This design was run with modified .lib files in place of the original ASAP7 PDK's. Gate delays, capacitances and power were changed (see the excerpt below), so these are not the results of the original ASAP7. The PDK's .lef, .gds and wire RC files are unchanged.

<file path="src/rtl/imem_boot_ctrl_pkg.sv">
// Shared types and constants for the instruction-memory boot controller.
package imem_boot_ctrl_pkg;

    localparam int BYTE_WIDTH  = 8;
    localparam int INSTR_WIDTH = 32;

    localparam logic [INSTR_WIDTH-1:0] NOP_INSTR = 32'h0000_0000;

    typedef enum logic [2:0] {
        S_RUN   = 3'd0,
        S_LEN   = 3'd1,
        S_DATA  = 3'd2,
        S_WRITE = 3'd3,
        S_DONE  = 3'd4
    } state_e;

endpackage

</file>
<file path="src/rtl/boot_word_asm.sv">
// Big-endian 4-byte shift assembler; one byte per shift_en, word valid the cycle after full.
// full flags the cycle that shifts in the last byte, so the caller can act on the same edge.
module boot_word_asm
    import imem_boot_ctrl_pkg::*;
(
    input  logic                   clk,
    input  logic                   rst_n,
    input  logic                   clear,
    input  logic                   shift_en,
    input  logic [BYTE_WIDTH-1:0]  byte_in,
    output logic [INSTR_WIDTH-1:0] word_out,
    output logic                   full
);

    logic [1:0]             idx;
    logic [INSTR_WIDTH-1:0] word_q;

    always_ff @(posedge clk) begin
        if (!rst_n) begin
            idx    <= '0;
            word_q <= '0;
        end else if (clear) begin
            idx <= '0;
        end else if (shift_en) begin
            word_q <= {word_q[INSTR_WIDTH-BYTE_WIDTH-1:0], byte_in};
            idx    <= idx + 2'd1;
        end
    end

    assign word_out = word_q;
    assign full     = shift_en && (idx == 2'd3);

endmodule

</file>
<file path="src/rtl/imem_boot_ctrl.sv">
// Arbitrates the instruction-memory port between a byte-stream boot loader and CPU fetch.
// Last byte at t -> write t+1, done t+2, fetch released t+3; fetch is stalled with NOP while loading.
module imem_boot_ctrl
    import imem_boot_ctrl_pkg::*;
#(
    parameter int                          INSTR_ADDR_WIDTH = 32,
    parameter int                          CNT_WIDTH        = 10,
    parameter logic [INSTR_ADDR_WIDTH-1:0] BOOT_BASE        = '0,
    parameter bit                          BOOT_ON_RESET    = 1'b1
) (
    input  logic                        i_clk,
    input  logic                        i_rst_n,
    input  logic                        i_boot_req,
    input  logic                        i_byte_valid,
    input  logic [BYTE_WIDTH-1:0]       i_byte_data,
    output logic                        o_byte_ready,
    input  logic [INSTR_ADDR_WIDTH-1:0] i_fetch_address,
    output logic [INSTR_WIDTH-1:0]      o_fetch_instruction,
    output logic                        o_fetch_stall,
    output logic [INSTR_ADDR_WIDTH-1:0] o_mem_address,
    output logic [INSTR_WIDTH-1:0]      o_mem_wdata,
    output logic                        o_mem_we,
    input  logic [INSTR_WIDTH-1:0]      i_mem_rdata,
    output logic                        o_boot_done,
    output logic                        o_boot_err
);

    localparam logic [31:0]        MAX_WORDS = 32'(1) << CNT_WIDTH;
    localparam logic [CNT_WIDTH:0] CNT_ONE   = 1;

    state_e                 state_q, state_n;
    logic [CNT_WIDTH:0]     word_cnt, len_q;
    logic                   boot_err_q;
    logic                   shift_en, asm_full, start, len_err, write_last;
    logic [INSTR_WIDTH-1:0] asm_word, len_next;

    assign o_byte_ready = (state_q == S_LEN) || (state_q == S_DATA);
    assign shift_en     = i_byte_valid && o_byte_ready;
    assign start        = (state_q == S_RUN) && i_boot_req;
    // Length decision is taken on the edge that accepts its last byte.
    assign len_next     = {asm_word[INSTR_WIDTH-BYTE_WIDTH-1:0], i_byte_data};
    assign len_err      = (state_q == S_LEN) && asm_full && (len_next > MAX_WORDS);
    assign write_last   = (word_cnt + CNT_ONE) == len_q;

    boot_word_asm u_asm (
        .clk      (i_clk),
        .rst_n    (i_rst_n),
        .clear    (start),
        .shift_en (shift_en),
        .byte_in  (i_byte_data),
        .word_out (asm_word),
        .full     (asm_full)
    );

    always_ff @(posedge i_clk) begin
        if (!i_rst_n) state_q <= BOOT_ON_RESET ? S_LEN : S_RUN;
        else          state_q <= state_n;
    end

    always_comb begin
        state_n = state_q;
        case (state_q)
            S_RUN:   if (i_boot_req) state_n = S_LEN;
            S_LEN: begin
                if (asm_full) begin
                    if (len_next == '0)          state_n = S_DONE;
                    else if (len_next > MAX_WORDS) state_n = S_RUN;
                    else                         state_n = S_DATA;
                end
            end
            S_DATA:  if (asm_full) state_n = S_WRITE;
            S_WRITE: state_n = write_last ? S_DONE : S_DATA;
            S_DONE:  state_n = S_RUN;
            default: state_n = S_RUN;
        endcase
    end

    always_ff @(posedge i_clk) begin
        if (!i_rst_n) begin
            word_cnt   <= '0;
            len_q      <= '0;
            boot_err_q <= 1'b0;
        end else begin
            if (start) begin
                word_cnt   <= '0;
                boot_err_q <= 1'b0;
            end
            if ((state_q == S_LEN) && asm_full) len_q <= len_next[CNT_WIDTH:0];
            if (len_err) boot_err_q <= 1'b1;
            if (state_q == S_WRITE) word_cnt <= word_cnt + CNT_ONE;
        end
    end

    assign o_mem_we            = (state_q == S_WRITE);
    assign o_fetch_stall       = (state_q != S_RUN);
    assign o_boot_done         = (state_q == S_DONE);
    assign o_boot_err          = boot_err_q;
    assign o_mem_wdata         = asm_word;
    assign o_fetch_instruction = (state_q == S_RUN) ? i_mem_rdata : NOP_INSTR;
    assign o_mem_address       = (state_q == S_RUN) ? i_fetch_address
                               : BOOT_BASE + INSTR_ADDR_WIDTH'({word_cnt, 2'b00});

endmodule

</file>
<file path="config.mk">
export PLATFORM = asap7
export DESIGN_NAME = imem_boot_ctrl
export DESIGN_NICKNAME = d
export VERILOG_FILES = /design/src/rtl/imem_boot_ctrl_pkg.sv /design/src/rtl/boot_word_asm.sv /design/src/rtl/imem_boot_ctrl.sv
export SDC_FILE = /design/constraint.sdc
export NUM_CORES = 1
export LEC_CHECK = 0
export ABC_AREA = 1
export ABC_CLOCK_PERIOD_IN_PS = 298
export BUFFER_PORTS_ARGS = -buffer_cell BUFx2_ASAP7_75t_R
export CAP_MARGIN = 30
export CELL_PAD_IN_SITES_DETAIL_PLACEMENT = 1
export CELL_PAD_IN_SITES_GLOBAL_PLACEMENT = 2
export CORE_ASPECT_RATIO = 1.2
export CORE_MARGIN = 2
export CORE_UTILIZATION = 32
export CORNER = TC
export DETAILED_ROUTE_END_ITERATION = 8
export PLACE_DENSITY_LB_ADDON = 0.1
export SLEW_MARGIN = 20
export SYNTH_ARGS = -nofsm -noshare
export SYNTH_HDL_FRONTEND = slang
export SYNTH_SLANG_ARGS = --single-unit
export TC_NLDM_LIB_FILES = /design/modified/asap7sc7p5t_AO_RVT_TT_nldm_211120.lib /design/modified/asap7sc7p5t_INVBUF_RVT_TT_nldm_220122.lib /design/modified/asap7sc7p5t_OA_RVT_TT_nldm_211120.lib /design/modified/asap7sc7p5t_SIMPLE_RVT_TT_nldm_211120.lib /design/modified/asap7sc7p5t_SEQ_RVT_TT_nldm_220123.lib
</file>
<file path="constraint.sdc">
# times in ps, capacitances in fF
create_clock -name i_clk -period 298 [get_ports i_clk]
set_input_delay 29.8 -clock i_clk [delete_from_list [all_inputs] [get_ports i_clk]]
set_output_delay 29.8 -clock i_clk [all_outputs]
set_load 3 [all_outputs]
</file>
<file path="asap7_excerpts/config.mk">
# Excerpt of asap7/config.mk
# A value set with ?= is a default, which the design's own settings replace.
export DONT_USE_CELLS          = *x1p*_ASAP7* *xp*_ASAP7*
export DONT_USE_CELLS          += SDF* ICG*
export IO_PLACER_H             ?= M4
export IO_PLACER_V             ?= M5
export PLACE_DENSITY ?= 0.60
export MIN_ROUTING_LAYER       ?= M2
export MIN_CLK_ROUTING_LAYER   ?= M4
export MAX_ROUTING_LAYER       ?= M7
</file>
<file path="asap7_excerpts/tech.lef">
# Excerpt of asap7/lef/asap7_tech_1x_201209.lef
LAYER M2
  TYPE ROUTING ;
  DIRECTION HORIZONTAL ;
  WIDTH 0.018 ;
  PITCH 0.045 0.036 ;
END M2
LAYER M3
  TYPE ROUTING ;
  DIRECTION VERTICAL ;
  PITCH 0.036 ;
  WIDTH 0.018 ;
END M3
LAYER M4
  TYPE ROUTING ;
  DIRECTION HORIZONTAL ;
  PITCH 0.048 ;
  WIDTH 0.024 ;
END M4
LAYER M5
  TYPE ROUTING ;
  DIRECTION VERTICAL ;
  PITCH 0.048 ;
  WIDTH 0.024 ;
END M5
LAYER M6
  TYPE ROUTING ;
  DIRECTION HORIZONTAL ;
  PITCH 0.064 ;
  WIDTH 0.032 ;
END M6
LAYER M7
  TYPE ROUTING ;
  DIRECTION VERTICAL ;
  PITCH 0.064 ;
  WIDTH 0.032 ;
  TYPE ROUTING ;
  DIRECTION VERTICAL ;
END M7
# Excerpt of asap7/lef/asap7sc7p5t_28_R_1x_220121a.lef
SITE asap7sc7p5t
  CLASS CORE ;
  SIZE 0.054 BY 0.270 ;
END asap7sc7p5t
</file>
<file path="asap7_excerpts/setRC.tcl">
# Excerpt of asap7/setRC.tcl
# Resistance in kohm and capacitance in fF, per um of wire. Final timing uses extracted values instead.
set_layer_rc -layer M2 -resistance 4.62311E-02 -capacitance 1.84542E-01
set_layer_rc -layer M3 -resistance 3.63251E-02 -capacitance 1.53955E-01
set_layer_rc -layer M4 -resistance 2.03083E-02 -capacitance 1.89434E-01
set_layer_rc -layer M5 -resistance 1.93005E-02 -capacitance 1.71593E-01
set_layer_rc -layer M6 -resistance 1.18619E-02 -capacitance 1.76146E-01
set_layer_rc -layer M7 -resistance 1.25311E-02 -capacitance 1.47030E-01
set_wire_rc -signal -resistance 3.23151E-02 -capacitance 1.73323E-01
set_wire_rc -clock -resistance 5.13971E-02 -capacitance 1.44549E-01
</file>
<file path="asap7_excerpts/modified/cells.lib">
/* Modified .lib (not the original ASAP7 values) */
/* An excerpt, not the whole library; the values are the modified ones that the flow read. It holds,
   for a selection of cell families, the type with the most instances after synthesis (run 1). Some
   cells of the worst setup path after synthesis (run 1) are included. Delay tables are given for
   some arcs of that path, cut to the rows and columns near its slews and loads. Of an arc's
   conditions, only those that set its delay on the path are kept. Further tables are examples, with
   their first few index points only. Units and nominal conditions, the same in each file, are given
   once. Other cells, attributes and tables are omitted. */
/* /design/modified/asap7sc7p5t_AO_RVT_TT_nldm_211120.lib (modified) */
library (asap7sc7p5t_AO_RVT_TT_nldm_211120) {
  delay_model : table_lookup;
  capacitive_load_unit (1,ff);
  leakage_power_unit : "1pW";
  time_unit : "1ps";
  voltage_unit : "1V";
  nom_voltage : 0.7;
  lu_table_template (delay_template_7x7_x1) {
    variable_1 : input_net_transition;
    variable_2 : total_output_net_capacitance;
  }
  cell (AO21x1_ASAP7_75t_R) {
    area : 0.08748;
    leakage_power () {
      value : 190.493;
    }
    pin (Y) {
      direction : output;
      function : "(A1 * A2) + (B)";
      max_capacitance : 46.08;
      timing () {
        related_pin : "A1";
        timing_sense : positive_unate;
        timing_type : combinational;
        cell_rise (delay_template_7x7_x1) {
          index_1 ("5, 10");
          index_2 ("0.72, 1.44");
          values ( \
            "16.8285, 20.1315", \
            "17.9467, 21.2481" \
          );
        }
      }
    }
    pin (A1) {
      direction : input;
      capacitance : 0.66167;
    }
    pin (A2) {
      direction : input;
      capacitance : 0.678324;
    }
    pin (B) {
      direction : input;
      capacitance : 0.679177;
    }
  }
}
/* /design/modified/asap7sc7p5t_INVBUF_RVT_TT_nldm_220122.lib (modified) */
library (asap7sc7p5t_INVBUF_RVT_TT_nldm_211120) {
  lu_table_template (delay_template_7x7_x1) {
    variable_1 : input_net_transition;
    variable_2 : total_output_net_capacitance;
  }
  cell (BUFx2_ASAP7_75t_R) {
    area : 0.0729;
    leakage_power () {
      value : 175.99;
    }
    pin (Y) {
      direction : output;
      function : "A";
      max_capacitance : 92.16;
      timing () {
        related_pin : "A";
        timing_sense : positive_unate;
        timing_type : combinational;
        cell_rise (delay_template_7x7_x1) {
          index_1 ("5, 10, 20");
          index_2 ("1.44, 2.88");
          values ( \
            "10.6262, 12.7067", \
            "11.7417, 13.7784", \
            "13.7688, 15.8193" \
          );
        }
      }
    }
    pin (A) {
      direction : input;
      capacitance : 0.566336;
    }
  }
  cell (INVx1_ASAP7_75t_R) {
    area : 0.04374;
    leakage_power () {
      value : 75.2034;
    }
    pin (Y) {
      direction : output;
      function : "!A";
      max_capacitance : 46.08;
      timing () {
        related_pin : "A";
        timing_sense : negative_unate;
        timing_type : combinational;
        cell_rise (delay_template_7x7_x1) {
          index_1 ("5, 10, 20");
          index_2 ("1.44, 2.88");
          values ( \
            "6.59364, 10.4356", \
            "7.78265, 11.5996", \
            "10.23, 14.1803" \
          );
        }
      }
    }
    pin (A) {
      direction : input;
      capacitance : 0.675722;
    }
  }
}
/* /design/modified/asap7sc7p5t_OA_RVT_TT_nldm_211120.lib (modified) */
library (asap7sc7p5t_OA_RVT_TT_nldm_211120) {
  lu_table_template (delay_template_7x7_x1) {
    variable_1 : input_net_transition;
    variable_2 : total_output_net_capacitance;
  }
  power_lut_template (power_template_7x7_x1) {
    variable_1 : input_transition_time;
    variable_2 : total_output_net_capacitance;
  }
  cell (OA21x2_ASAP7_75t_R) {
    area : 0.10206;
    leakage_power () {
      value : 231.169;
    }
    pin (Y) {
      direction : output;
      function : "(A1 * B) + (A2 * B)";
      max_capacitance : 92.16;
      internal_power () {
        related_pin : "B";
        when : "(!A1 * A2)";
        rise_power (power_template_7x7_x1) {
          index_1 ("5, 10, 20");
          index_2 ("1.44, 2.88, 5.76");
          values ( \
            "0.31237, 0.327465, 0.342781", \
            "0.305711, 0.320351, 0.336058", \
            "0.298185, 0.304963, 0.322022" \
          );
        }
      }
    }
    pin (A1) {
      direction : input;
      capacitance : 0.482575;
    }
    pin (A2) {
      direction : input;
      capacitance : 0.508855;
    }
    pin (B) {
      direction : input;
      capacitance : 0.498209;
    }
  }
  cell (OAI21x1_ASAP7_75t_R) {
    area : 0.11664;
    pin (Y) {
      direction : output;
      function : "(!A1 * !A2) + (!B)";
      max_capacitance : 46.08;
      timing () {
        related_pin : "A1";
        timing_sense : negative_unate;
        timing_type : combinational;
        cell_fall (delay_template_7x7_x1) {
          index_1 ("10, 20");
          index_2 ("0.72, 1.44, 2.88");
          values ( \
            "6.23532, 7.77422, 10.7544", \
            "7.42745, 9.22815, 12.4108" \
          );
        }
      }
    }
    pin (A1) {
      direction : input;
      capacitance : 0.967788;
    }
    pin (A2) {
      direction : input;
      capacitance : 0.828672;
    }
    pin (B) {
      direction : input;
      capacitance : 1.0881;
    }
  }
}
/* /design/modified/asap7sc7p5t_SIMPLE_RVT_TT_nldm_211120.lib (modified) */
library (asap7sc7p5t_SIMPLE_RVT_TT_nldm_211120) {
  lu_table_template (delay_template_7x7_x1) {
    variable_1 : input_net_transition;
    variable_2 : total_output_net_capacitance;
  }
  power_lut_template (power_template_7x7_x1) {
    variable_1 : input_transition_time;
    variable_2 : total_output_net_capacitance;
  }
  cell (AND2x2_ASAP7_75t_R) {
    area : 0.08748;
    leakage_power () {
      value : 320.542;
    }
    pin (Y) {
      direction : output;
      function : "(A * B)";
      max_capacitance : 92.16;
      timing () {
        related_pin : "B";
        timing_sense : positive_unate;
        timing_type : combinational;
        cell_fall (delay_template_7x7_x1) {
          index_1 ("5, 10");
          index_2 ("1.44, 2.88");
          values ( \
            "10.2641, 11.9351", \
            "11.1769, 12.8571" \
          );
        }
      }
      internal_power () {
        related_pin : "B";
        rise_power (power_template_7x7_x1) {
          index_1 ("5, 10, 20");
          index_2 ("1.44, 2.88, 5.76");
          values ( \
            "0.348443, 0.364218, 0.380371", \
            "0.341713, 0.357314, 0.373837", \
            "0.32959, 0.338644, 0.353054" \
          );
        }
      }
    }
    pin (A) {
      direction : input;
      capacitance : 0.386661;
    }
    pin (B) {
      direction : input;
      capacitance : 0.421058;
    }
  }
  cell (NAND2x1_ASAP7_75t_R) {
    area : 0.08748;
    leakage_power () {
      value : 152.363;
    }
    pin (Y) {
      direction : output;
      function : "(!A) + (!B)";
      max_capacitance : 46.08;
    }
    pin (A) {
      direction : input;
      capacitance : 0.861459;
    }
    pin (B) {
      direction : input;
      capacitance : 0.861588;
    }
  }
  cell (NAND3x1_ASAP7_75t_R) {
    area : 0.16038;
    pin (Y) {
      direction : output;
      function : "(!A) + (!B) + (!C)";
      max_capacitance : 46.08;
      timing () {
        related_pin : "C";
        timing_sense : negative_unate;
        timing_type : combinational;
        cell_rise (delay_template_7x7_x1) {
          index_1 ("5, 10");
          index_2 ("0.72, 1.44");
          values ( \
            "9.17171, 11.1039", \
            "10.2308, 12.2121" \
          );
        }
      }
    }
    pin (A) {
      direction : input;
      capacitance : 1.12541;
    }
    pin (B) {
      direction : input;
      capacitance : 1.09649;
    }
    pin (C) {
      direction : input;
      capacitance : 1.05096;
    }
  }
  cell (NOR2x1_ASAP7_75t_R) {
    area : 0.08748;
    leakage_power () {
      value : 132.121;
    }
    pin (Y) {
      direction : output;
      function : "(!A * !B)";
      max_capacitance : 46.08;
    }
    pin (A) {
      direction : input;
      capacitance : 0.951292;
    }
    pin (B) {
      direction : input;
      capacitance : 0.966321;
    }
  }
  cell (NOR2x2_ASAP7_75t_R) {
    area : 0.1458;
    pin (Y) {
      direction : output;
      function : "(!A * !B)";
      max_capacitance : 92.16;
      timing () {
        related_pin : "B";
        timing_sense : negative_unate;
        timing_type : combinational;
        cell_rise (delay_template_7x7_x1) {
          index_1 ("5, 10, 20");
          index_2 ("1.44, 2.88");
          values ( \
            "4.84062, 6.52541", \
            "5.73676, 7.46657", \
            "7.20836, 9.2858" \
          );
        }
      }
    }
    pin (A) {
      direction : input;
      capacitance : 1.83425;
    }
    pin (B) {
      direction : input;
      capacitance : 1.94829;
    }
  }
  cell (OR3x1_ASAP7_75t_R) {
    area : 0.08748;
    leakage_power () {
      value : 178.804;
    }
    pin (Y) {
      direction : output;
      function : "(A) + (B) + (C)";
      max_capacitance : 46.08;
      timing () {
        related_pin : "A";
        timing_sense : positive_unate;
        timing_type : combinational;
        cell_rise (delay_template_7x7_x1) {
          index_1 ("5, 10, 20");
          index_2 ("0.72, 1.44, 2.88");
          values ( \
            "8.11587, 9.98265, 13.5302", \
            "9.13804, 11.0013, 14.5545", \
            "10.8918, 12.7596, 16.3166" \
          );
        }
      }
    }
    pin (A) {
      direction : input;
      capacitance : 0.66249;
    }
    pin (B) {
      direction : input;
      capacitance : 0.619429;
    }
    pin (C) {
      direction : input;
      capacitance : 0.61975;
    }
  }
  cell (XOR2x2_ASAP7_75t_R) {
    area : 0.16038;
    leakage_power () {
      value : 526.449;
    }
    pin (Y) {
      direction : output;
      function : "(A * !B) + (!A * B)";
      max_capacitance : 92.16;
      timing () {
        related_pin : "A";
        timing_sense : negative_unate;
        timing_type : combinational;
        when : "B";
        cell_fall (delay_template_7x7_x1) {
          index_1 ("5, 10");
          index_2 ("1.44, 2.88");
          values ( \
            "17.7856, 19.824", \
            "18.852, 20.8955" \
          );
        }
      }
    }
    pin (A) {
      direction : input;
      capacitance : 0.782711;
    }
    pin (B) {
      direction : input;
      capacitance : 0.826226;
    }
  }
}
/* /design/modified/asap7sc7p5t_SEQ_RVT_TT_nldm_220123.lib (modified) */
library (asap7sc7p5t_SEQ_RVT_TT_nldm_220123) {
  lu_table_template (delay_template_7x7) {
    variable_1 : input_net_transition;
    variable_2 : total_output_net_capacitance;
  }
  power_lut_template (passive_power_template_7x1) {
    variable_1 : input_transition_time;
  }
  cell (DFFHQNx1_ASAP7_75t_R) {
    area : 0.2916;
    leakage_power () {
      value : 303.253;
    }
    pin (QN) {
      direction : output;
      function : "IQN";
      max_capacitance : 46.08;
      timing () {
        related_pin : "CLK";
        timing_sense : non_unate;
        timing_type : rising_edge;
        cell_rise (delay_template_7x7) {
          index_1 ("5, 10, 20");
          index_2 ("2.88, 5.76");
          values ( \
            "31.6383, 38.6913", \
            "32.5567, 39.6088", \
            "34.2839, 41.3366" \
          );
        }
      }
    }
    pin (CLK) {
      direction : input;
      capacitance : 0.569683;
      internal_power () {
        when : "(!D * !QN)";
        fall_power (passive_power_template_7x1) {
          index_1 ("5, 10");
          values ( \
            "0.860756, 0.855608" \
          );
        }
      }
    }
    pin (D) {
      direction : input;
      capacitance : 0.670586;
    }
    ff (IQN,IQNN) {
      clocked_on : "CLK";
      next_state : "!D";
    }
  }
}
</file>
The following results are with the modified .lib, not the original.
; The excerpt's cells in the synthesized netlist (run 1)
[synth_cell_usage]
columns = lib_cell, n, area_um2
row1 = OA21x2, 85, 8.675
row2 = INVx1, 68, 2.974
row3 = AND2x2, 67, 5.861
row4 = DFFHQNx1, 60, 17.496
row5 = NOR2x1, 39, 3.412
row6 = NAND2x1, 31, 2.712
row7 = BUFx2, 22, 1.604
row8 = OAI21x1, 18, 2.100
row9 = AO21x1, 14, 1.225
row10 = NAND3x1, 13, 2.085
row11 = XOR2x2, 4, 0.642
row12 = NOR2x2, 3, 0.437
row13 = OR3x1, 2, 0.175
row14 = types not in the excerpt (17), 54, 6.138
row15 = all cells, 480, 55.535

; Worst setup path after synthesis (run 1), arc by arc
; No wires, ideal clock.
[synth_launch]
path_type = register to register
launch_clk_at_ps = 0.0
[synth_arcs]
columns = lib_cell, pins, edge_in_out, input_slew_ps, output_load_fF, arc_delay_ps, out_arrival_ps
row1 = DFFHQNx1, CLK -> QN, rise -> rise, 0.0, 4.71, 35.2, 35.2
row2 = NOR2x1, A -> Y, rise -> fall, 27.7, 5.37, 18.6, 53.8
row3 = NAND3x2, B -> Y, fall -> rise, 25.1, 7.45, 20.6, 74.4
row4 = NOR2x2, B -> Y, rise -> fall, 29.8, 3.38, 10.6, 85.0
row5 = INVx1, A -> Y, fall -> rise, 11.6, 2.08, 9.9, 94.9
row6 = AND2x2, A -> Y, rise -> rise, 14.2, 0.71, 10.8, 105.7
row7 = XOR2x2, A -> Y, rise -> fall, 4.8, 1.00, 17.1, 122.8
row8 = NAND3x1, C -> Y, fall -> rise, 7.1, 0.97, 10.3, 133.1
row9 = OAI21x1, A1 -> Y, rise -> fall, 13.6, 0.42, 6.0, 139.1
row10 = AND2x2, B -> Y, fall -> fall, 9.0, 1.94, 11.6, 150.7
row11 = NOR2x2, B -> Y, fall -> rise, 6.3, 0.67, 4.2, 154.8
[synth_path_end]
t_arrival_ps = 154.8
t_required_ps = 291.8
path_slack_ps = 137.0

The following results are with the modified .lib, not the original.
==> impl_summary.md, run 1 <==
Critical path
On the critical path, the stage with the largest delay is an instance of INVx1_ASAP7_75t_R. The kind of start point of the critical path is a flip-flop. The critical path contains buffers and inverters numbering 2 combined. The data arrival time of the critical path is approximately 250 ps. The cell class contributing the biggest share of worst-path delay is buffers and inverters.

The number of cells on the worst reg-to-reg path is 6. The number of cells on the critical path is 6. The signal on the critical path passes through INVx2 > AND3x2 > OR2x2 > AND2x2 > INVx1 > OA21x2.

At the worst endpoint, the required time is 330 ps. The reg-to-reg setup timing slack is 84 ps. For this run, the slowest stage of the critical path takes 69 ps.

The type of the worst setup path is reg -> reg. The worst setup path is captured at a flip-flop. Of all nets on the critical path, the largest fanout is 33.

Timing
The number of endpoints with negative hold slack in the final report is 0. The largest clock skew in the final design is 3.599 ps. Hold timing on the final database bottoms out at a slack of 10.64 ps. Measured against its own limit, the worst slew margin works out to 54.80%. The maximum clock rate is about 4700 MHz. The worst-margin pin slew is 144.6 ps. Setup repair after global routing left no endpoint under its margin. The final count of pins violating max slew was 0. Setup violations remaining at the end of the flow were counted as 0. Dividing the final minimum period by the clock period gives 71.69%. The final critical-path required period is 213.6 ps. Adding up every negative setup slack in the final design gives 0 ps.

Clocking
CTS built an H-tree with a depth of 3. The clock reaches the later pin of the worst-skew pair after 40 ps. The clock passes through at most 2 buffers.

The clock sink count is 60. After clock tree synthesis, the clock-pin slew on the worst setup and hold paths is 18 ps. The total of hold buffers inserted after clock tree synthesis is 0. TritonCTS built the clock tree.

Once the clock tree was built, the resizer swapped 0 gates to a different size. In this run the post-CTS setup repair buffer count came out at 0. The root cell of the clock tree is BUFx4_ASAP7_75t_R. The CTS buffer count is 9.

Global route
The global-route wire length before repair is 2559 µm. The maximum number of pins on one net before global-route repair is 46. The total global-route track usage is under 10%.

The global route total overflow is 0. The via count of the first global-routing pass is 4500.

Place
The number of input and output port buffers inserted is 176. The half-perimeter wire length after detailed placement is about 1400 µm. The weighted congestion reported at the end of routability-driven placement is roughly 0.53.

Status
The run finished with clean final reports.

Die
The number of rows created at floorplan is 52. The die span in y is between 15 and 20 µm. In this run the standard cell core region covers between 150 and 200 µm².

The area of the die is approximately 300 µm². Once the floorplan was initialized, standard cells occupied 33.14% of the core. In this run the count of I/O pins placed on the die edge is 177. The die outline width is 16.03 µm.

Drt
The total wirelength of the detailed-routed design is about 1700 µm. The first detailed-routing pass took 2 iterations. The detailed router finished its first iteration with 77 violations. The detailed-routed wire length on M4 is around 160 µm.

Summed over all nets, wire length on M3 after detailed routing comes to 766 µm. The count of antenna-violating nets left after detailed routing is 0. The average wire length per cell after detail routing is ~2.2 µm. The total via count after detailed routing is 4520. In the routed layout, each cell is associated on average with a via count of approximately 6.0. After detailed routing, the number of remaining DRC violations is 0. The wire length the detailed router placed on M2 is roughly 650 µm.

Logic synthesis
The synthesized area per cell is approximately 0.12 µm². Counting flops with an async set or reset pin after synthesis yields a share of 0%. The synthesis warning total is 1. When the netlist entered floorplanning its net count stood at roughly 560. The share of synthesized area occupied by flip-flops and latches is 31.50%. Synthesis produced 480 cells. In this run, synthesis produced a sequential element count of 60. The primary flip-flop cell chosen by synthesis mapping is DFFHQNx1_ASAP7_75t_R.

Summing every instance area after synthesis gives 55.54 µm². The count of cell types in the netlist is 30.

Min path
The path class of the tightest hold or removal check is in -> reg. The number of stages on the worst hold path is 2.

Run
Max-cap violations in this run came to 0.

Final layout
The number of antenna cells inserted is 0. The leading cell type in the layout, fill and taps excluded is BUFx2_ASAP7_75t_R. In the layout the commonest cells are 176 x BUFx2_ASAP7_75t_R, 85 x OA21x2_ASAP7_75t_R, 68 x INVx1_ASAP7_75t_R.

The area growth from synthesis to final layout is 28.88%. The number of nets in the layout is 719. The share of layout cells above drive strength 1 is 56.17%.

Power and ir drop
In this run the static leakage power is 107.1 nW. VDD sags by at most 6491 µV. The completed layout was analyzed and its total power is around 0.0017 W. Dividing total power by cell area gives a power density of 24390 nW/µm².
## sequential cells by signal, indices dropped and copies added, names as in the netlist
| register | flops |
|---|---|
| state_q | 3 |
| len_q | 11 |
| o_boot_err | 1 |
| u_asm.word_out | 32 |
| word_cnt | 11 |
| u_asm.idx | 2 |
## power breakdown
part / internal (W) / total, W / switching (W)
combinational: 0.000538 / 0.000919 / 0.000381
sequential: 0.000510 / 0.000545 / 0.0000343
clock: 0.000162 / 0.000282 / 0.000120
## cell usage after synthesis (2+ instances only)
library cell          instances  area [µm²]
NOR2x2_ASAP7_75t_R            3      0.4374
AND3x1_ASAP7_75t_R           16       1.400
OA21x2_ASAP7_75t_R           85       8.675
AO32x1_ASAP7_75t_R            6      0.6998
INVx2_ASAP7_75t_R             3      0.1750
OR3x1_ASAP7_75t_R             2      0.1750
AO22x1_ASAP7_75t_R            2      0.2624
AND2x2_ASAP7_75t_R           67       5.861
DFFHQNx1_ASAP7_75t_R         60       17.50
NOR2x1_ASAP7_75t_R           39       3.412
NOR3x1_ASAP7_75t_R            4      0.6415
AO21x1_ASAP7_75t_R           14       1.225
OAI21x1_ASAP7_75t_R          18       2.100
XOR2x2_ASAP7_75t_R            4      0.6415
INVx1_ASAP7_75t_R            68       2.974
NAND2x1_ASAP7_75t_R          31       2.712
BUFx2_ASAP7_75t_R            22       1.604
NAND3x1_ASAP7_75t_R          13       2.085
BUFx6f_ASAP7_75t_R            3      0.4374
AND4x1_ASAP7_75t_R            7      0.7144
AOI21x1_ASAP7_75t_R           3      0.3499
AND3x2_ASAP7_75t_R            2      0.2041
## kinds of logic after synthesis
group | Yosys count | share of synthesized area (%)
XOR/XNOR | 5 | 1.470
AO/OA/AOI/OAI | 130 | 24.36
buffers and inverters | 99 | 10.21
flip-flops | 60 | 31.50
AND/OR/NAND/NOR | 186 | 32.45
## through the flow
stage               cells  utilization [%]  setup slack, ps  instance area (µm²)
global placement      736            41.36            87.83                69.30
detailed placement    736            41.36            85.17                69.30
floorplan             480                -            137.0                55.54
global route          752            42.72            71.88                71.57
CTS                   752            42.72            86.32                71.57
finish                752            42.72            84.38                71.57
## final timing paths
path / startpoint / endpoint
min: i_byte_data[3] / len_q[3]
min reg2reg: u_asm.idx[1] / u_asm.idx[1]
max: state_q[0] / u_asm.word_out[26]
max reg2reg: state_q[0] / u_asm.word_out[26]
## metal layers
| metal | vias to the layer above | track usage [%] | part of all wire (%) |
|---|---|---|---|
| M1 | 1864 | - | - |
| M3 | 231 | 13.46 | 46 |
| M6 | 0 | 0 | 0 |
| M2 | 2335 | 13.73 | 39 |
| M5 | 0 | 2.621 | 6.0 |
| M7 | - | 0 | 0 |
| M4 | 90 | 3.301 | 9.7 |
## final cells by class
| cell class | instances | area (µm²) |
|---|---|---|
| clock buffers | 11 | 1.560 |
| clock inverters | 5 | 0.7144 |
| fillers | 1178 | 95.98 |
| inverters | 72 | 3.251 |
| multi-input cells | 321 | 32.37 |
| flip-flops and latches | 60 | 17.50 |
| well taps | 104 | 3.033 |
| repair buffers | 179 | 13.15 |
No activity file was read; power rests on OpenSTA's default activity.
==> inputs of run 2 (changes only) <==
ABC_CLOCK_PERIOD_IN_PS = 180   (was 298)
CORE_UTILIZATION = 26   (was 32)
clock period = 180 ps   (was 298 ps; I/O delays follow)
The following results are with the modified .lib, not the original.
==> run 2 against run 1 <==
Routed wire length increased by 6.4%. Non-clock buffer count increased by 24. Register-to-register slack got worse by 78 ps. Total power increased by 68%. Combinational power increased by 77%. First-iteration DRC count decreased by 19%. Hold slack got worse by 7.0 ps. Clock power increased by 46%. Sequential power increased by 65%. Die area increased by 17%. Core utilization decreased by 7.1 points. Critical path type unchanged. Largest cell class unchanged. Largest power group unchanged.
==> impl_summary.md, run 2 (synthesis gave the netlist of run 1 again) <==
Status
The flow ran to the end, and the final reports show no timing, DRC or antenna violations.

Critical path
The kind of start point of the critical path is a flip-flop. The depth of the worst register-to-register path is 9 (+3). The maximum fanout count along the critical path is 14 (-58%). STA classifies the critical path endpoint as a flip-flop.

The reg-to-reg setup timing slack was 7 ps (-78 ps). The terminus of the critical flop-to-flop path is len_q[0]. The required arrival time at the worst endpoint was 213 ps (-117 ps). The startpoint identified for the worst register-to-register timing path is state_q[0]. The data arrival time of the critical path is 206 ps (-40 ps).

The type of the worst setup path is reg -> reg.

Final layout
The number of nets in the layout was 743 (+3.3%). The post-layout utilization of the core is 35.59% (-7.1 points). The cell area after layout is 74.04 µm² (+3.4%). The leading cell type in the layout, fill and taps excluded is BUFx2_ASAP7_75t_R. The area growth from synthesis to layout is 33.32%. The number of antenna cells inserted is 0 (unchanged). The number of flip-flops under the largest register name is 32 (unchanged). The share of layout cells above drive strength 1 was 58.04% (+1.9 points). The top cell types in the final layout, fill and taps aside, are 183 x BUFx2_ASAP7_75t_R, 85 x OA21x2_ASAP7_75t_R, 68 x INVx1_ASAP7_75t_R.

Power and ir drop
The switching power total was 0.0008948 W (+67%). The power consumption is 0.002933 W (+68%). The share of total power in the clock network is 14.0% (-2.2 points). The power share of the combinational group is 55.4% (+2.8 points).

The total power per unit cell area is 39620 nW/µm² (+62%). The worst vdd rail ir drop is 6556 µV (+1.0%). The leakage dissipation was 111.8 nW (+4.4%). The switching power share of the total came to 30.50% (-0.16 points). The sequential share of power came to 30.6% (-0.6 points). The internal power is 0.002039 W (+68%).

Timing
The final critical-path required period is 173.4 ps (-40.24 ps). The tightest slew margin relative to the limit is 82.67% (+28 points). The maximum clock rate is 5768 MHz (+23%). The worst-margin pin slew was 55.44 ps (-89.20 ps).

The number of endpoints with negative hold slack in the final report is 0 (unchanged). The count of final setup violators was 0 (unchanged). The largest clock skew in the final design was 2.838 ps (-0.7609 ps).

The final count of pins violating max slew is 0 (unchanged). The final cycle utilization of the critical path is 96.32% (+25 points). The worst hold slack was 3.668 ps (-6.974 ps).

Clocking
The CTS buffer count is 9 (unchanged). The buffer depth of the longest clock path was 2 (unchanged). The clock-pin slew on the worst setup and hold paths is 16 ps (-2 ps). The root cell of the clock tree is BUFx4_ASAP7_75t_R. The clock sink count is 60 (unchanged). TritonCTS built the clock tree.

The H-tree level count is 3 (unchanged). The insertion delay of the later-clocked pin in the worst-skew pair is 39 ps (about the same).

Die
The number of top-level design ports came to 177 (unchanged). The area of the die is 347.0 µm² (+17%). The die outline width is 17.34 µm (+8.2%). The effective utilization at floorplan is 26.70% (-6.4 points). The area of the core region was 208.0 µm² (+24%). The number of rows created at floorplan was 58 (+12%). The die span in y came to 20.01 µm (+8.6%).

Place
The number of input and output port buffers inserted came to 176 (unchanged). The weighted congestion reported at the end of routability-driven placement is 0.5304 (+0.40%). The half-perimeter wire length after detailed placement is 1481 µm (+4.7%). The placed instance area was 70.82 µm² (+2.2%).

Min path
The startpoint identified for the worst hold timing path is i_rst_n. The min-delay analysis places its worst path in the category in -> reg. The worst hold path terminates at word_cnt[1].

The number of stages on the worst hold path was 3 (+1).

Drt
The total wirelength of the detailed-routed design is 1788 µm (+6.4%). The detailed-router iteration count before antenna repair is 2 (unchanged). The number of DRC markers in iteration 0 was 62 (-19%).

The count of antenna-violating nets left after detailed routing came to 0 (unchanged). The average via count per standard cell is 5.940 (-1.2%). The average wire length per cell after detail routing is 2.269 µm (+1.5%). The total via count after detailed routing is 4681 (+3.6%). The post-detailed-route DRC marker count came to 0 (unchanged).

Global route
The global route total overflow is 0 (unchanged). The via count of the first global-routing pass is 4642 (+3.2%). The maximum number of pins on one net before global-route repair is 52 (+13%).

The global-route wire length before repair was 2677 µm (+4.6%). The total global-route track usage is 6.067% (-0.71 points).

Run
The number of violations of the max-capacitance limit came to 0 (unchanged).
run 2: layout make-up:
type / count / area [µm²]
inverters: 72 / 3.251
fillers: 1350 / 134.0
clock buffers: 11 / 1.341
clock inverters: 5 / 0.6415
flip-flops and latches: 60 / 17.50
well taps: 116 / 3.383
multi-input cells: 321 / 32.50
repair buffers: 203 / 15.43
run 2: critical path, cell delays in order (launching register included):
cell and delay [ps]:
DFFHQNx1_ASAP7_75t_R 31, BUFx3_ASAP7_75t_R 13, INVx2_ASAP7_75t_R 5, AND3x2_ASAP7_75t_R 17, OR2x2_ASAP7_75t_R 15, AND3x2_ASAP7_75t_R 16
AND3x2_ASAP7_75t_R 24, INVx5_ASAP7_75t_R 12, AOI21x1_ASAP7_75t_R 13, OA21x2_ASAP7_75t_R 16
run 2: power groups by stage:
stage	clock network (W)	registers, W	logic, W
2_1_floorplan	0	0.000911	0.00122
3_3_place_gp	0	0.000920	0.00159
3_5_place_dp	0	0.000920	0.00160
4_1_cts	0.000416	0.000900	0.00162
5_1_grt	0.000427	0.000903	0.00170
6_report	0.000411	0.000897	0.00163
run 2: how the worst max path moves through the flow:
| stage | cells past startpoint | end | slack, ps | startpoint |
|---|---|---|---|---|
| global route | 5 | o_mem_address[2] | -0.5 | state_q[2] |
| CTS | 5 | o_mem_address[2] | 0.3 | state_q[0] |
| floorplan | 10 | state_q[1] | 19 | word_cnt[2] |
| finish | 9 | len_q[0] | 7 | state_q[0] |
| global placement | 8 | len_q[0] | 9 | state_q[0] |
| detailed placement | 8 | len_q[0] | 5 | state_q[0] |
run 2: repair_timing:
action	CTS	global route
setup endpoints to repair	11	8
endpoints found under the hold margin	14	0
gates cloned	0	1
resized for setup	4	3
hold buffers	8	0
setup buffers	1	2
run 2: per-stage QoR:
stage | instances | setup WS, ps | setup TNS [ps]
after floorplan | 480 | 18.97 | 0
after global placement | 760 | 9.304 | 0
after detailed placement | 760 | 4.531 | 0
after CTS | 785 | 0.3087 | 0
after global routing | 788 | -0.4795 | -0.4795
final | 788 | 6.620 | 0
run 2: metal layers:
metal	GRT usage (%)	vias up	wire [µm]
M2	12.37	2446	710
M3	11.84	227	794
M1	-	1912	-
M4	2.744	96	160
M6	0	0	0
M5	2.766	0	122
M7	0	-	0
==> inputs of run 3 (changes only) <==
ABC_CLOCK_PERIOD_IN_PS = 220   (was 180)
CORE_UTILIZATION = 32   (was 26)
clock period = 220 ps   (was 180 ps; I/O delays follow)
The following results are with the modified .lib, not the original.
==> run 3 against run 2 <==
Register-to-register slack gained 30 ps. Clock-buffer cell count shrank 2. Clock skew grew 0.78 ps. Final area shrank 3.7%. Sequential share of layout area grew 0.91 points. Sequential power shrank 18%. Highest routed layer unchanged.
==> impl_summary.md, run 3 (synthesis gave the netlist of run 1 again) <==
Critical path
The maximum fanout count along the critical path was 77 (+63). The depth of the worst register-to-register path came to 10 (+1). The required arrival time at the worst endpoint is 198 ps (-14 ps).

The signal on the critical path passes through AND3x1 > BUFx6f > NOR2x1 > AO21x1 > BUFx2. The data arrival time of the critical path was 183 ps (-22 ps). The cell type of the slowest stage on the worst timing path is DFFHQNx1_ASAP7_75t_R.

The worst setup path is captured at a primary output. Grouping stages by cell kind, the critical path spends the most delay in flip-flops. The type of the worst setup path is reg -> out. The kind of start point of the critical path is a flip-flop. The number of cells on the critical path is 5 (-4).

The delay of the slowest cell on the worst path is 35 ps (+4 ps). The critical path buffer and inverter count is 2 (-1). The reg-to-reg setup timing slack is 37 ps (+30 ps).

Timing
The final cycle utilization of the critical path is 93.39%. Setup repair after global routing left no endpoint under its margin. The worst setup margin is 14.55 ps (+7.927 ps). The final count of pins violating max slew was 0 (unchanged). The tightest slew margin relative to the limit was 72.20% (-10 points). The largest clock skew in the final design is 3.616 ps (+0.7786 ps). The number of endpoints with negative hold slack in the final report came to 0 (unchanged). The worst hold slack is 2.995 ps (-0.6731 ps). The maximum clock rate is 4867 MHz. The count of final setup violators is 0 (unchanged). The setup total negative slack is 0 ps (unchanged). The worst-margin pin slew is 88.95 ps (+33.51 ps). The worst path in the final design needs a cycle of 205.5 ps, including I/O delays and setup.

Place
The number of input and output port buffers inserted is 176 (unchanged). The half-perimeter wire length after detailed placement is 1427 µm (-3.7%). The post-placement setup slack came to 41.91 ps (+37.38 ps). The weighted congestion reported at the end of routability-driven placement came to 0.5451 (+2.8%).

Final layout
In the layout the commonest cells are 176 x BUFx2_ASAP7_75t_R, 85 x OA21x2_ASAP7_75t_R, 68 x INVx1_ASAP7_75t_R. The number of antenna cells inserted is 0 (unchanged). The share of layout cells above drive strength 1 came to 56.31% (-1.7 points). From synthesis to final layout, the design area changed by 28.38%. The number of fillers in the final layout is 1170 (-13%). The library cell used most frequently in the layout, excluding fill and tap cells, is BUFx2_ASAP7_75t_R. The post-layout utilization of the core was 42.55% (+7.0 points). The number of flip-flops under the largest register name is 32 (unchanged). The number of nets in the layout was 721 (-3.0%).

Min path
The number of stages on the worst hold path is 2 (-1). The type of the most critical hold path is in -> reg.

Drt
The total wirelength of the detailed-routed design is 1703 µm (-4.8%). The average wire length per cell after detail routing is 2.259 µm (-0.46%). The count of antenna-violating nets left after detailed routing came to 0 (unchanged). The average via count per standard cell is 6.064 (+2.1%). The detailed-router iteration count before antenna repair is 3 (+1). The number of DRC markers in iteration 0 was 99 (+60%).

The post-detailed-route DRC marker count is 0 (unchanged). The total via count after detailed routing is 4572 (-2.3%).

Clocking
The quantity of gates resized following cts came to 0 (-4). The clock sink count came to 60 (unchanged). The root cell of the clock tree is BUFx4_ASAP7_75t_R. The total setup buffers inserted after CTS is 0 (-1). TritonCTS built the clock tree. The total of hold buffers inserted after clock tree synthesis was 0 (-8).

The H-tree level count is 3 (unchanged). The insertion delay of the later-clocked pin in the worst-skew pair came to 40 ps (about the same). The clock-pin slew on the worst setup and hold paths is 17 ps (about the same). The CTS buffer count is 9 (unchanged). The buffer depth of the longest clock path is 2 (unchanged).

Global route
The via count of the first global-routing pass is 4524 (-2.5%). The global route total overflow is 0 (unchanged). The global-route wire length before repair is 2590 µm (-3.2%). The maximum number of pins on one net before global-route repair is 78 (+50%). The total global-route track usage is 6.855% (+0.79 points).

Power and ir drop
The power consumption is 0.002295 W (-22%). The total power per unit cell area was 32190 nW/µm² (-19%). The worst vdd rail ir drop came to 5965 µV (-9.0%). The internal power is 0.001569 W (-23%). The sequential share of power is 32.2% (+1.6 points). The switching power share of the total came to 31.63% (+1.1 points). The power share of the combinational group is 54.9% (-0.5 points). The share of total power in the clock network is 12.9% (-1.1 points). The leakage dissipation is 106.5 nW (-4.8%). The switching power total is 0.0007260 W (-19%).

Die
The area of the die was 295.3 µm² (-15%). The number of top-level design ports is 177 (unchanged). The die outline width was 16.03 µm (-7.6%). The die span in y is 18.43 µm (-7.9%).

The area of the core region is 167.6 µm² (-19%). The effective utilization at floorplan is 33.14% (+6.4 points). The number of rows created at floorplan was 52 (-10%).

Status
The run finished with clean final reports.

Run
The number of violations of the max-capacitance limit came to 0 (unchanged).
-- run 3: cell count changes in the layout (fill, tap and decap cells not counted), sizes merged --
cell  delta
BUF     -24
INV      +2
-- run 3: worst paths after layout --
check,start,to
max,state_q[1],o_mem_address[3]
min,i_byte_data[1],len_q[1]
min reg2reg,u_asm.idx[0],u_asm.idx[0]
max reg2reg,word_cnt[0],state_q[1]
-- run 3: routing by layer --
| metal | GRT usage [%] | wire length, µm |
|---|---|---|
| M6 | 0 | 0 |
| M2 | 13.79 | 654 |
| M3 | 13.43 | 761 |
| M7 | 0 | 0 |
| M5 | 2.865 | 114 |
| M4 | 3.458 | 172 |
-- run 3: layout make-up --
cell class              count  area [µm²]  share of cell area, %
clock buffers               9      0.9185                  1.288
clock inverters             7      0.8456                  1.186
inverters                  72       3.251                  4.560
multi-input cells         321       32.37                  45.40
flip-flops and latches     60       17.50                  24.54
well taps                 104       3.033                  4.254
repair buffers            181       13.38                  18.77
-- run 3: per-stage QoR --
| step | std cells | instance area, µm² |
|---|---|---|
| 4_1_cts | 754 | 71.30 |
| 3_3_place_gp | 738 | 69.53 |
| 2_1_floorplan | 480 | 55.54 |
| 3_5_place_dp | 738 | 69.53 |
| 5_1_grt | 754 | 71.30 |
| 6_report | 754 | 71.30 |
-- run 3: power groups by stage --
| stage | Sequential (W) | Clock [W] | Combinational, W |
|---|---|---|---|
| floorplan | 0.000745 | 0 | 0.000998 |
| global placement | 0.000755 | 0 | 0.00127 |
| detailed placement | 0.000757 | 0 | 0.00128 |
| CTS | 0.000739 | 0.000300 | 0.00128 |
| global route | 0.000743 | 0.000310 | 0.00131 |
| finish | 0.000738 | 0.000297 | 0.00126 |
